[config.mk]
export PLATFORM = ihp-sg13g2
export DESIGN_NAME = restador_serie
export DESIGN_NICKNAME = d
export VERILOG_FILES = /design/src/rtl/restador_pkg.sv /design/src/rtl/medio_restador.sv /design/src/rtl/restador_completo.sv /design/src/rtl/restador_serie.sv
export SDC_FILE = /design/constraint.sdc
export NUM_CORES = 1
export LEC_CHECK = 0
export BUFFER_PORTS_ARGS = -buffer_cell sg13g2_buf_4
export CAP_MARGIN = 20
export CORE_MARGIN = 18
export CORE_UTILIZATION = 30
export CTS_CLUSTER_SIZE = 8
export DETAILED_ROUTE_END_ITERATION = 12
export SYNTH_ARGS = -nofsm -noshare
export SYNTH_HDL_FRONTEND = slang
export SYNTH_SLANG_ARGS = --single-unit
[constraint.sdc]
create_clock -name clk -period 1.1 [get_ports clk]
set_input_delay 0.11 -clock clk [delete_from_list [all_inputs] [get_ports clk]]
set_output_delay 0.11 -clock clk [all_outputs]
set_load 0.1 [all_outputs]
[src/rtl/restador_pkg.sv]
// Shared types for the bit-serial subtractor.
package restador_pkg;

    typedef enum logic [1:0] {
        IDLE = 2'd0,
        RUN  = 2'd1,
        DONE = 2'd2
    } rs_state_t;

endpackage

[src/rtl/medio_restador.sv]
// One-bit half subtractor: d = a - b, bout set when b exceeds a.
module medio_restador (
    input  logic a,
    input  logic b,
    output logic d,
    output logic bout
);

    assign d    = a ^ b;
    assign bout = ~a & b;

endmodule

[src/rtl/restador_completo.sv]
// One-bit full subtractor: d = a - b - bin, built from two half subtractors.
module restador_completo (
    input  logic a,
    input  logic b,
    input  logic bin,
    output logic d,
    output logic bout
);

    logic d1;
    logic b1;
    logic b2;

    medio_restador u_hs0 (
        .a    (a),
        .b    (b),
        .d    (d1),
        .bout (b1)
    );

    medio_restador u_hs1 (
        .a    (d1),
        .b    (bin),
        .d    (d),
        .bout (b2)
    );

    assign bout = b1 | b2;

endmodule

[src/rtl/restador_serie.sv]
// Bit-serial subtractor dif = a - b, one bit per clock, LSB first, with
// start/done handshake plus final borrow and signed-overflow flags.
module restador_serie
    import restador_pkg::*;
#(
    parameter int unsigned WIDTH = 8
) (
    input  logic             clk,
    input  logic             rst,
    input  logic             start,
    input  logic [WIDTH-1:0] a,
    input  logic [WIDTH-1:0] b,
    output logic             busy,
    output logic             done,
    output logic [WIDTH-1:0] dif,
    output logic             borrow,
    output logic             ovf
);

    localparam int unsigned CW = $clog2(WIDTH + 1);

    rs_state_t        state_q, state_d;
    logic [WIDTH-1:0] a_q, a_d;
    logic [WIDTH-1:0] b_q, b_d;
    logic [WIDTH-2:0] res_q, res_d;
    logic             br_q, br_d;
    logic [CW-1:0]    cnt_q, cnt_d;
    logic [WIDTH-1:0] dif_q, dif_d;
    logic             borrow_q, borrow_d;
    logic             ovf_q, ovf_d;

    logic             bit_d;
    logic             bit_bout;
    logic [WIDTH-1:0] shift_w;

    restador_completo u_fs (
        .a    (a_q[0]),
        .b    (b_q[0]),
        .bin  (br_q),
        .d    (bit_d),
        .bout (bit_bout)
    );

    // Partial result with the current bit entering from the MSB side.
    assign shift_w = {bit_d, res_q};

    always_ff @(posedge clk) begin
        if (rst) begin
            state_q  <= IDLE;
            a_q      <= '0;
            b_q      <= '0;
            res_q    <= '0;
            br_q     <= 1'b0;
            cnt_q    <= '0;
            dif_q    <= '0;
            borrow_q <= 1'b0;
            ovf_q    <= 1'b0;
        end else begin
            state_q  <= state_d;
            a_q      <= a_d;
            b_q      <= b_d;
            res_q    <= res_d;
            br_q     <= br_d;
            cnt_q    <= cnt_d;
            dif_q    <= dif_d;
            borrow_q <= borrow_d;
            ovf_q    <= ovf_d;
        end
    end

    always_comb begin
        state_d  = state_q;
        a_d      = a_q;
        b_d      = b_q;
        res_d    = res_q;
        br_d     = br_q;
        cnt_d    = cnt_q;
        dif_d    = dif_q;
        borrow_d = borrow_q;
        ovf_d    = ovf_q;
        unique case (state_q)
            IDLE: begin
                if (start) begin
                    a_d     = a;
                    b_d     = b;
                    br_d    = 1'b0;
                    cnt_d   = '0;
                    state_d = RUN;
                end
            end
            RUN: begin
                a_d   = a_q >> 1;
                b_d   = b_q >> 1;
                br_d  = bit_bout;
                res_d = shift_w[WIDTH-1:1];
                cnt_d = cnt_q + CW'(1);
                // On the last bit a_q[0]/b_q[0] hold the latched operand MSBs.
                if (cnt_q == CW'(WIDTH - 1)) begin
                    state_d  = DONE;
                    dif_d    = shift_w;
                    borrow_d = bit_bout;
                    ovf_d    = (a_q[0] != b_q[0]) && (bit_d != a_q[0]);
                end
            end
            DONE:    state_d = IDLE;
            default: state_d = IDLE;
        endcase
    end

    always_comb begin
        busy   = (state_q != IDLE);
        done   = (state_q == DONE);
        dif    = dif_q;
        borrow = borrow_q;
        ovf    = ovf_q;
    end

endmodule

==> results of run 1 <==
Yosys cell counts, drive strengths merged:
cell type,number,area [sq um]
a21oi,30,272
a221oi,3,43.5
a22oi,8,86.8
buf,14,114
dfrbpq,40,1960
inv,9,49.0
mux2,2,36.3
nand2,35,254
nand2b,6,54.4
nand3,1,9.07
nand4,1,10.9
nor2,52,377
nor2b,6,61.7
nor3,8,94.3
nor4,6,65.3
o21ai,12,109
or3,3,38.1
tiehi,1,7.26
xnor2,2,29.0
cell families after synthesis:
| logic type | after synthesis | share of synthesized area, % |
|---|---|---|
| other | 1 | 0.198 |
| xor gates and xnor gates | 2 | 0.791 |
| buffers and inverters | 23 | 4.45 |
| and+or+nand+nor | 118 | 26.3 |
| DFF | 40 | 53.4 |
| muxes | 2 | 0.988 |
| AOI/OAI and AO/OA | 53 | 13.9 |
registers in the layout (all words and copies together), names as in the netlist:
name / count
a_q: 8
b_q: 8
borrow: 1
br_q: 1
cnt_q: 4
dif: 8
ovf: 1
res_q: 7
state_q: 2
area by class of cell:
cell class | count | area [sq um] | area share, %
clock buffers | 9 | 131 | 2.83
multi-input cells | 175 | 1550 | 33.5
repair buffers | 56 | 635 | 13.8
flip-flops and latches | 40 | 1960 | 42.5
tie cells | 40 | 290 | 6.29
inverters | 9 | 50.8 | 1.10
repair_timing:
item / CTS / global route
resized for setup: 1 / 3
setup buffers: 0 / 0
endpoints found under the setup margin: 1 / 11
cloned: 0 / 0
power groups by stage:
stage	combinational (mW)	sequential, mW	clock, mW
2_1_floorplan	0.153	2.08	0
3_3_place_gp	0.232	2.09	0
3_5_place_dp	0.234	2.09	0
4_1_cts	0.235	2.06	0.639
5_1_grt	0.268	2.07	0.698
6_report	0.236	2.06	0.610
path summary, 6_finish.rpt:
check,startpoint,to,slack [ns]
max,cnt_q[0],dif[2],0.09
min,rst,b_q[6],0.05
max reg2reg,cnt_q[0],dif[2],0.09
min reg2reg,dif[5],dif[5],0.30
routing by layer:
metal | up-vias | track usage (%) | wire [microns]
Metal5 | - | 0 | 0
Metal4 | 0 | 0.0864 | 88
Metal3 | 25 | 6.48 | 2730
Metal2 | 731 | 12.1 | 3800
Metal1 | 970 | - | -
cell usage in the layout (no fill, tap or decap), types with 3 or more instances in the layout:
cell and instances:
buf_1 20, or3_1 3, nor3_1 5, a21oi_1 30, nor4_1 6, buf_4 39, nor3_2 3, buf_2 6
nand2_1 35, inv_1 8, nor2_1 51, nand2b_1 6, a221oi_1 3, tiehi 40, nor2b_1 4, dfrbpq_1 40
o21ai_1 12, a22oi_1 8
per-stage QoR:
stage	hold slack, ns	cell area [sq um]	util [%]	cells
CTS	0.0473	4610	38.1	329
finish	0.0541	4610	38.1	329
floorplan	0.224	3960	-	278
detailed placement	0.289	4470	37.0	320
global route	0.0379	4610	38.1	329
global placement	0.288	4470	37.0	320
==> metrics.md, run 1 <==
| Metric | Value |
|---|---|
| GPL Wtd Cong | 0.446 |
| Crit path depth | 5 |
| Design Power | 2.91 mW |
| Min-Delay Path Depth | 2 |
| Cell Int Power | 2.43 mW |
| Fill cell count | 807 |
| Final ANT Viol Nets | 0 |
| Max-slew violation count | 0 |
| Crit-path max FO | 8 |
| CTS sink count | 40 |
| Pwr Density | 631 nW/um^2 |
| Worst Setup End Kind | register |
| Num ports | 31 |
| Largest net degree at the start of global routing | 9 |
| Total leakage power | 480 nW |
| Final setup viols | 0 |
| Worst-margin pin slew | 0.177 ns |
| Max-fanout violation count | 0 |
| Clock Tree Root | buf_4 |
| Unique cell type count in the Yosys netlist | 23 |
| Gr usage total | 4.50% |
| Clock-pin slew on the worst setup and hold paths | 0.04 ns |
| RSZ-0062 raised after global routing | false |
| Most used cell, CP | nand2_1 |
| # DRC | 0 |
| Crit-path max cell delay | 0.24 ns |
| Reg2Reg Depth | 5 |
| Sw frac | 16.3% |
| DRT Pass-1 Iters | 4 |
| Outcome | completed |
| Synth Register Bits | 40 |
| Syn Inst Count | 239 |
| Slowest-stage cell, CP | dfrbpq_1 |
| Peak supply drop | 6.98 mV |
| Slew HR | 92.9% |
| Max cap viols | 0 |
| Row count | 29 |
| Die Y | 147 microns |
| Switching power | 0.474 mW |
| Post-Route WL | 6610 microns |
| Pre-CTS WS | 0.0898 ns |
| Area of the core | 12100 sq um |
| Via count | 1726 |
| Antenna violations before repair | 0 |
| Worst hold-check path type | in2reg |
| CP Class | reg2reg |
| Deepest clock path buffer count | 2 |
| Crit start category | register |
| Req. time, crit path | 1.20 ns |
| Grt total ovfl | 0 |
| TritonCTS clock tree | built |
| Die width | 147 microns |
| Nets | 350 |
| FMAX | 0.988 GHz |
| Number of diodes | 0 |
| Initial DRC count | 85 |
| Worst Skew | 0.00415 ns |
| DP Wirelength | 5250 microns |
| CP top delay family | simple AND/OR/NAND/NOR gates |
| Vias in the first global route | 1791 |
| Area growth, synth to finish | 25.6% |
| Reg power frac | 70.9% |
| Clock Latency Late Sink | 0.22 ns |
| Clock network fraction of total power | 21.0% |
| Yosys warns | 1 |
| Avg Inst Size Synth | 15.4 sq um |
| PortBufs | 30 |
| Fin crit share | 92.1% |
| Setup TNS | 0 ns |
| Initial Util | 30.3% |
| Critical Path, Cell by Cell | nand2_1 > or3_1 > buf_2 > nand2_1 > a21oi_1 |
| Total CTS buffers | 9 |
| Post-synthesis cell area | 3670 sq um |
| CP Buf/Inv Count | 1 |
| Die area | 21500 sq um |
| CTS hold repair buffers | 0 |
| Post-synthesis sequential area ratio | 53.4% |
| First-pass GRT wire length | 10900 microns |
| CP arrival | 1.11 ns |
| Vias/cell | 5.25 |
| Fraction of layout cells with a size suffix above 1 | 15.8% |
| Comb pwr share | 8.1% |
| Final WS setup | 0.0874 ns |
| TAP cells | 0 |
| Final critical-path required period | 1.01 ns |
| H-tree depth | 3 |
| Routed WL per cell | 20.1 microns |
| Final Hold Vio Count | 0 |
No activity file was read; power rests on OpenSTA's default activity.
==> inputs of run 2 (changes only) <==
CORE_ASPECT_RATIO = 0.9   (was not set)
==> run 2 against run 1 <==
Compared with the run above:
- clock power is 2% higher
- die area barely moved
- final cell count decreased by 0.30%
- core utilization rose by 1.0 points
- power increased by 0.39%
- sequential power about the same
- non-clock buffer count down 1
- fmax fell by 0.82%
- clock skew grew 0.0030 ns
- critical path depth unchanged
- critical endpoint is now busy
- largest cell class unchanged
==> metrics.md, run 2 (synthesis gave the netlist of run 1 again) <==
| Metric | Value |
|---|---|
| Finished Layout Cells | 328 |
| Worst hold-check path type | in2reg |
| Final Hold Vio Count | 0 |
| Initial DRC count | 106 |
| Initial Util | 31.0% |
| Total leakage power | 470 nW |
| Slowest-stage cell, CP | dfrbpq_1 |
| PortBufs | 30 |
| Worst Setup End Kind | primary output |
| Final critical-path required period | 1.02 ns |
| Crit start category | register |
| Clock Tree Root | buf_4 |
| FMAX | 0.979 GHz |
| Clock Latency Late Sink | 0.23 ns |
| Fin crit share | 92.8% |
| Most common cell after layout, fill and taps aside | nor2_1 |
| Total CTS buffers | 9 |
| Crit-path max FO | 8 |
| Routed WL per cell | 20.3 microns |
| DP Wirelength | 5190 microns |
| Gr usage total | 4.49% |
| Max cap viols | 0 |
| Final setup viols | 0 |
| Peak supply drop | 5.05 mV |
| Vias/cell | 5.28 |
| Area of the core | 11900 sq um |
| H-tree depth | 3 |
| CTS sink count | 40 |
| First-pass GRT wire length | 11000 microns |
| Grt total ovfl | 0 |
| Setup TNS | 0 ns |
| Req. time, crit path | 0.99 ns |
| Pwr Density | 629 nW/um^2 |
| Vias in the first global route | 1852 |
| CP arrival | 0.91 ns |
| Most frequent cells in the layout | nor2_1 (51), dfrbpq_1 (40), tiehi (40) |
| Clock-pin slew on the worst setup and hold paths | 0.05 ns |
| Fill cell count | 759 |
| Nets | 349 |
| CP Class | reg2out |
| TAP cells | 0 |
| Outcome | completed |
| Num ports | 31 |
| Largest net degree at the start of global routing | 9 |
| Row count | 27 |
| Die Y | 141 microns |
| Critical Path, Cell by Cell | buf_2 > inv_1 > buf_4 > nand2_1 > buf_8 |
| CTS hold repair buffers | 0 |
| Antenna violations before repair | 0 |
| Worst Skew | 0.00714 ns |
| Area growth, synth to finish | 26.3% |
| # DRC | 0 |
| GPL Wtd Cong | 0.476 |
| Dpl cells | 319 |
| Via count | 1732 |
| DRT Pass-1 Iters | 4 |
| Number of diodes | 0 |
| RSZ-0062 raised after global routing | false |
| Die width | 153 microns |
| Crit-path max cell delay | 0.18 ns |
| Max-slew violation count | 0 |
| Die area | 21500 sq um |
| Post-Route WL | 6660 microns |
| TritonCTS clock tree | built |
| Deepest clock path buffer count | 2 |
| Slew HR | 84.6% |
| Final ANT Viol Nets | 0 |
| Fraction of layout cells with a size suffix above 1 | 16.2% |
| Worst-margin pin slew | 0.385 ns |
| Max-fanout violation count | 0 |
## run 2: stage by stage
stage / hold slack [ns] / area, sq um / utilization, % / total power, mW / setup WS (ns)
2_1_floorplan: 0.224 / 3960 / - / 2.23 / 0.0176
3_3_place_gp: 0.281 / 4480 / 37.8 / 2.31 / 0.118
3_5_place_dp: 0.282 / 4480 / 37.8 / 2.32 / 0.0789
4_1_cts: 0.0385 / 4620 / 39.0 / 2.94 / 0.0117
5_1_grt: 0.0334 / 4640 / 39.1 / 3.03 / 0.00887
6_report: 0.0444 / 4640 / 39.1 / 2.92 / 0.0791
## run 2: worst paths after layout
path | end | slack (ns) | depth (start not counted) | from
setup / recovery | busy | 0.08 | 5 | state_q[1]
hold / removal | b_q[1] | 0.04 | 2 | rst
setup reg to reg | dif[2] | 0.12 | 5 | cnt_q[1]
hold reg to reg | dif[0] | 0.30 | 2 | res_q[0]
## run 2: cell type report
cell class / instances / area (sq um) / area share [%]
repair buffers: 55 / 657 / 14.2
multi-input cells: 175 / 1550 / 33.4
flip-flops and latches: 40 / 1960 / 42.2
inverters: 9 / 50.8 / 1.10
clock buffers: 9 / 131 / 2.82
tie cells: 40 / 290 / 6.26
## run 2: report_power, final
group | internal [mW] | switching, mW | total [mW]
clock network | 0.300 | 0.323 | 0.623
logic | 0.103 | 0.133 | 0.236
registers | 2.03 | 0.0298 | 2.06
## run 2: layer usage
metal / wire length [microns] / up-vias / GRT usage [%]
Metal1: - / 973 / -
Metal2: 3710 / 749 / 11.6
Metal3: 2910 / 10 / 7.01
Metal4: 34 / 0 / 0
Metal5: 0 / - / 0
## run 2: critical path: cells and delay by family (launching register included)
kind | cells | cell delay (ns)
buffers and inverters | 4 | 0.40
flip-flops | 1 | 0.18
AND/OR/NAND/NOR | 1 | 0.09
## run 2: what timing repair did
item / in CTS / in global routing
resized for setup: 2 / 4
setup endpoints to repair: 2 / 12
setup buffers: 0 / 0
==> inputs of run 3 (changes only) <==
CORE_UTILIZATION = 45   (was 30)
PLACE_DENSITY = 0.66   (was not set)
==> run 3 against run 2 <==
Compared with the run above:
- first-iteration DRC count fell by 41%
- critical endpoint is now done
- flip-flop and latch count did not move
- largest power group unchanged
- final cell count increased by 0.30%
==> metrics.md, run 3 (synthesis gave the netlist of run 1 again) <==
| Metric | Value |
|---|---|
| CP arrival | 0.91 ns |
| Design Power | 2.90 mW |
| Final ANT Viol Nets | 0 |
| PortBufs | 30 |
| Reg2Reg Depth | 5 |
| Clock network fraction of total power | 20.5% |
| CTS hold repair buffers | 0 |
| Die width | 131 microns |
| Outcome | completed |
| Finished Layout Cells | 329 |
| Final Hold Vio Count | 0 |
| Min-Delay Path Depth | 2 |
| FF-to-FF setup slack | 0.12 ns |
| Gr usage total | 5.92% |
| Crit-path max FO | 6 |
| Die area | 16000 sq um |
| DRT Pass-1 Iters | 4 |
| Post-layout util | 59.8% |
| Largest net degree at the start of global routing | 9 |
| Switching power | 0.459 mW |
| Fin crit share | 92.9% |
| Hold Path End | b_q[1] |
| Final critical-path required period | 1.02 ns |
| Cell Int Power | 2.44 mW |
| Most common cell after layout, fill and taps aside | nor2_1 |
| Req. time, crit path | 0.99 ns |
| Total leakage power | 215 nW |
| Max cap viols | 0 |
| DP Wirelength | 4930 microns |
| HP Start | rst |
| Worst Hold Slack | 0.0473 ns |
| Critical Path, Cell by Cell | buf_4 > inv_1 > buf_8 > nor2_2 > buf_8 |
| Most used cell, CP | buf_8 |
| Post-Route WL | 6340 microns |
| Worst-margin pin slew | 0.187 ns |
| Crit start category | register |
| Crit-path max cell delay | 0.20 ns |
| Total CTS buffers | 9 |
| Initial Util | 46.7% |
| # DRC | 0 |
| FMAX | 0.978 GHz |
| CP Class | reg2out |
| Worst Skew | 0.00315 ns |
| Antenna violations before repair | 0 |
| Fraction of layout cells with a size suffix above 1 | 17.0% |
| Die Y | 122 microns |
| Sw frac | 15.8% |
| Nets | 350 |
| Max-fanout violation count | 0 |
| Clock Tree Root | buf_4 |
| Most frequent cells in the layout | nor2_1 (51), dfrbpq_1 (40), tiehi (40), buf_4 (40), nand2_1 (34) |
| Grt total ovfl | 0 |
| Row count | 22 |
| Routed WL per cell | 19.3 microns |
| Comb pwr share | 8.3% |
| Num ports | 31 |
| First-pass GRT wire length | 10300 microns |
| Area growth, synth to finish | 28.0% |
| Number of diodes | 0 |
| H-tree depth | 3 |
| Reg power frac | 71.2% |
| Peak supply drop | 3.31 mV |
| Via count | 1691 |
| TAP cells | 0 |
| Pwr Density | 617 nW/um^2 |
| Initial DRC count | 63 |
| Critical register-to-register path startpoint | state_q[0] |
| Deepest clock path buffer count | 2 |
| Worst hold-check path type | in2reg |
| Vias/cell | 5.14 |
| CTS sink count | 40 |
| Vias in the first global route | 1754 |
| Max-slew violation count | 0 |
| Clock Latency Late Sink | 0.22 ns |
| Dpl cells | 318 |
| Final setup viols | 0 |
| GPL Wtd Cong | 0.459 |
| Worst r2r dst | dif[6] |
| Clock-pin slew on the worst setup and hold paths | 0.04 ns |
| Slew HR | 92.5% |
| Area of the core | 7860 sq um |
| Worst Setup End Kind | primary output |
| TritonCTS clock tree | built |
| Slowest-stage cell, CP | dfrbpq_1 |
[run 3: cell types whose count changed in the layout (fill, tap and decap cells not counted), sizes merged]
cell,before,now
buf,64,65
[run 3: per-stage QoR]
stage / setup WS [ns] / cell area [sq um] / TNS [ns]
finish: 0.0776 / 4700 / 0
global route: -0.00444 / 4700 / -0.00444
CTS: -0.00141 / 4630 / -0.00141
detailed placement: 0.0680 / 4480 / 0
global placement: 0.105 / 4480 / 0
floorplan: 0.0176 / 3960 / 0
[run 3: area by class of cell]
cell class	instances	area (sq um)
Fill cell	457	3160
Sequential cell	40	1960
Multi-Input combinational cell	175	1550
Timing Repair Buffer	56	720
Tie cell	40	290
Clock buffer	9	131
Inverter	9	49.0
[run 3: worst max path at each step]
stage	startpoint	cells past startpoint	end	slack, ns
final	state_q[1]	5	done	0.08
after global routing	state_q[1]	5	done	-0.004
after floorplan	state_q[1]	4	busy	0.02
after CTS	state_q[1]	5	done	-0.001
after detailed placement	state_q[0]	4	cnt_q[1]	0.07
after global placement	state_q[0]	4	cnt_q[2]	0.10
[run 3: worst max-delay path, delay by kind of cell, from the launching register on]
family                 cells  cell delay [ns]
buffers and inverters      4             0.43
DFF                        1             0.20
and+or+nand+nor            1             0.06
[run 3: power by group through the flow]
stage	sequential [mW]	clock (mW)	combinational [mW]
finish	2.06	0.596	0.240
floorplan	2.08	0	0.153
detailed placement	2.09	0	0.230
global placement	2.08	0	0.229
global route	2.07	0.675	0.271
CTS	2.06	0.621	0.233
[run 3: routing by layer]
layer | GRT usage, % | routed length (microns) | part of all wire, %
Metal2 | 15.7 | 3590 | 57
Metal3 | 9.07 | 2680 | 42
Metal4 | 0 | 68 | 1.1
Metal5 | 0 | 0 | 0
[run 3: repair_timing]
| action | in CTS | in global routing |
|---|---|---|
| gates resized for setup | 3 | 9 |
| pin swaps | 0 | 1 |
| setup buffers | 0 | 2 |
| setup endpoints to repair | 2 | 9 |
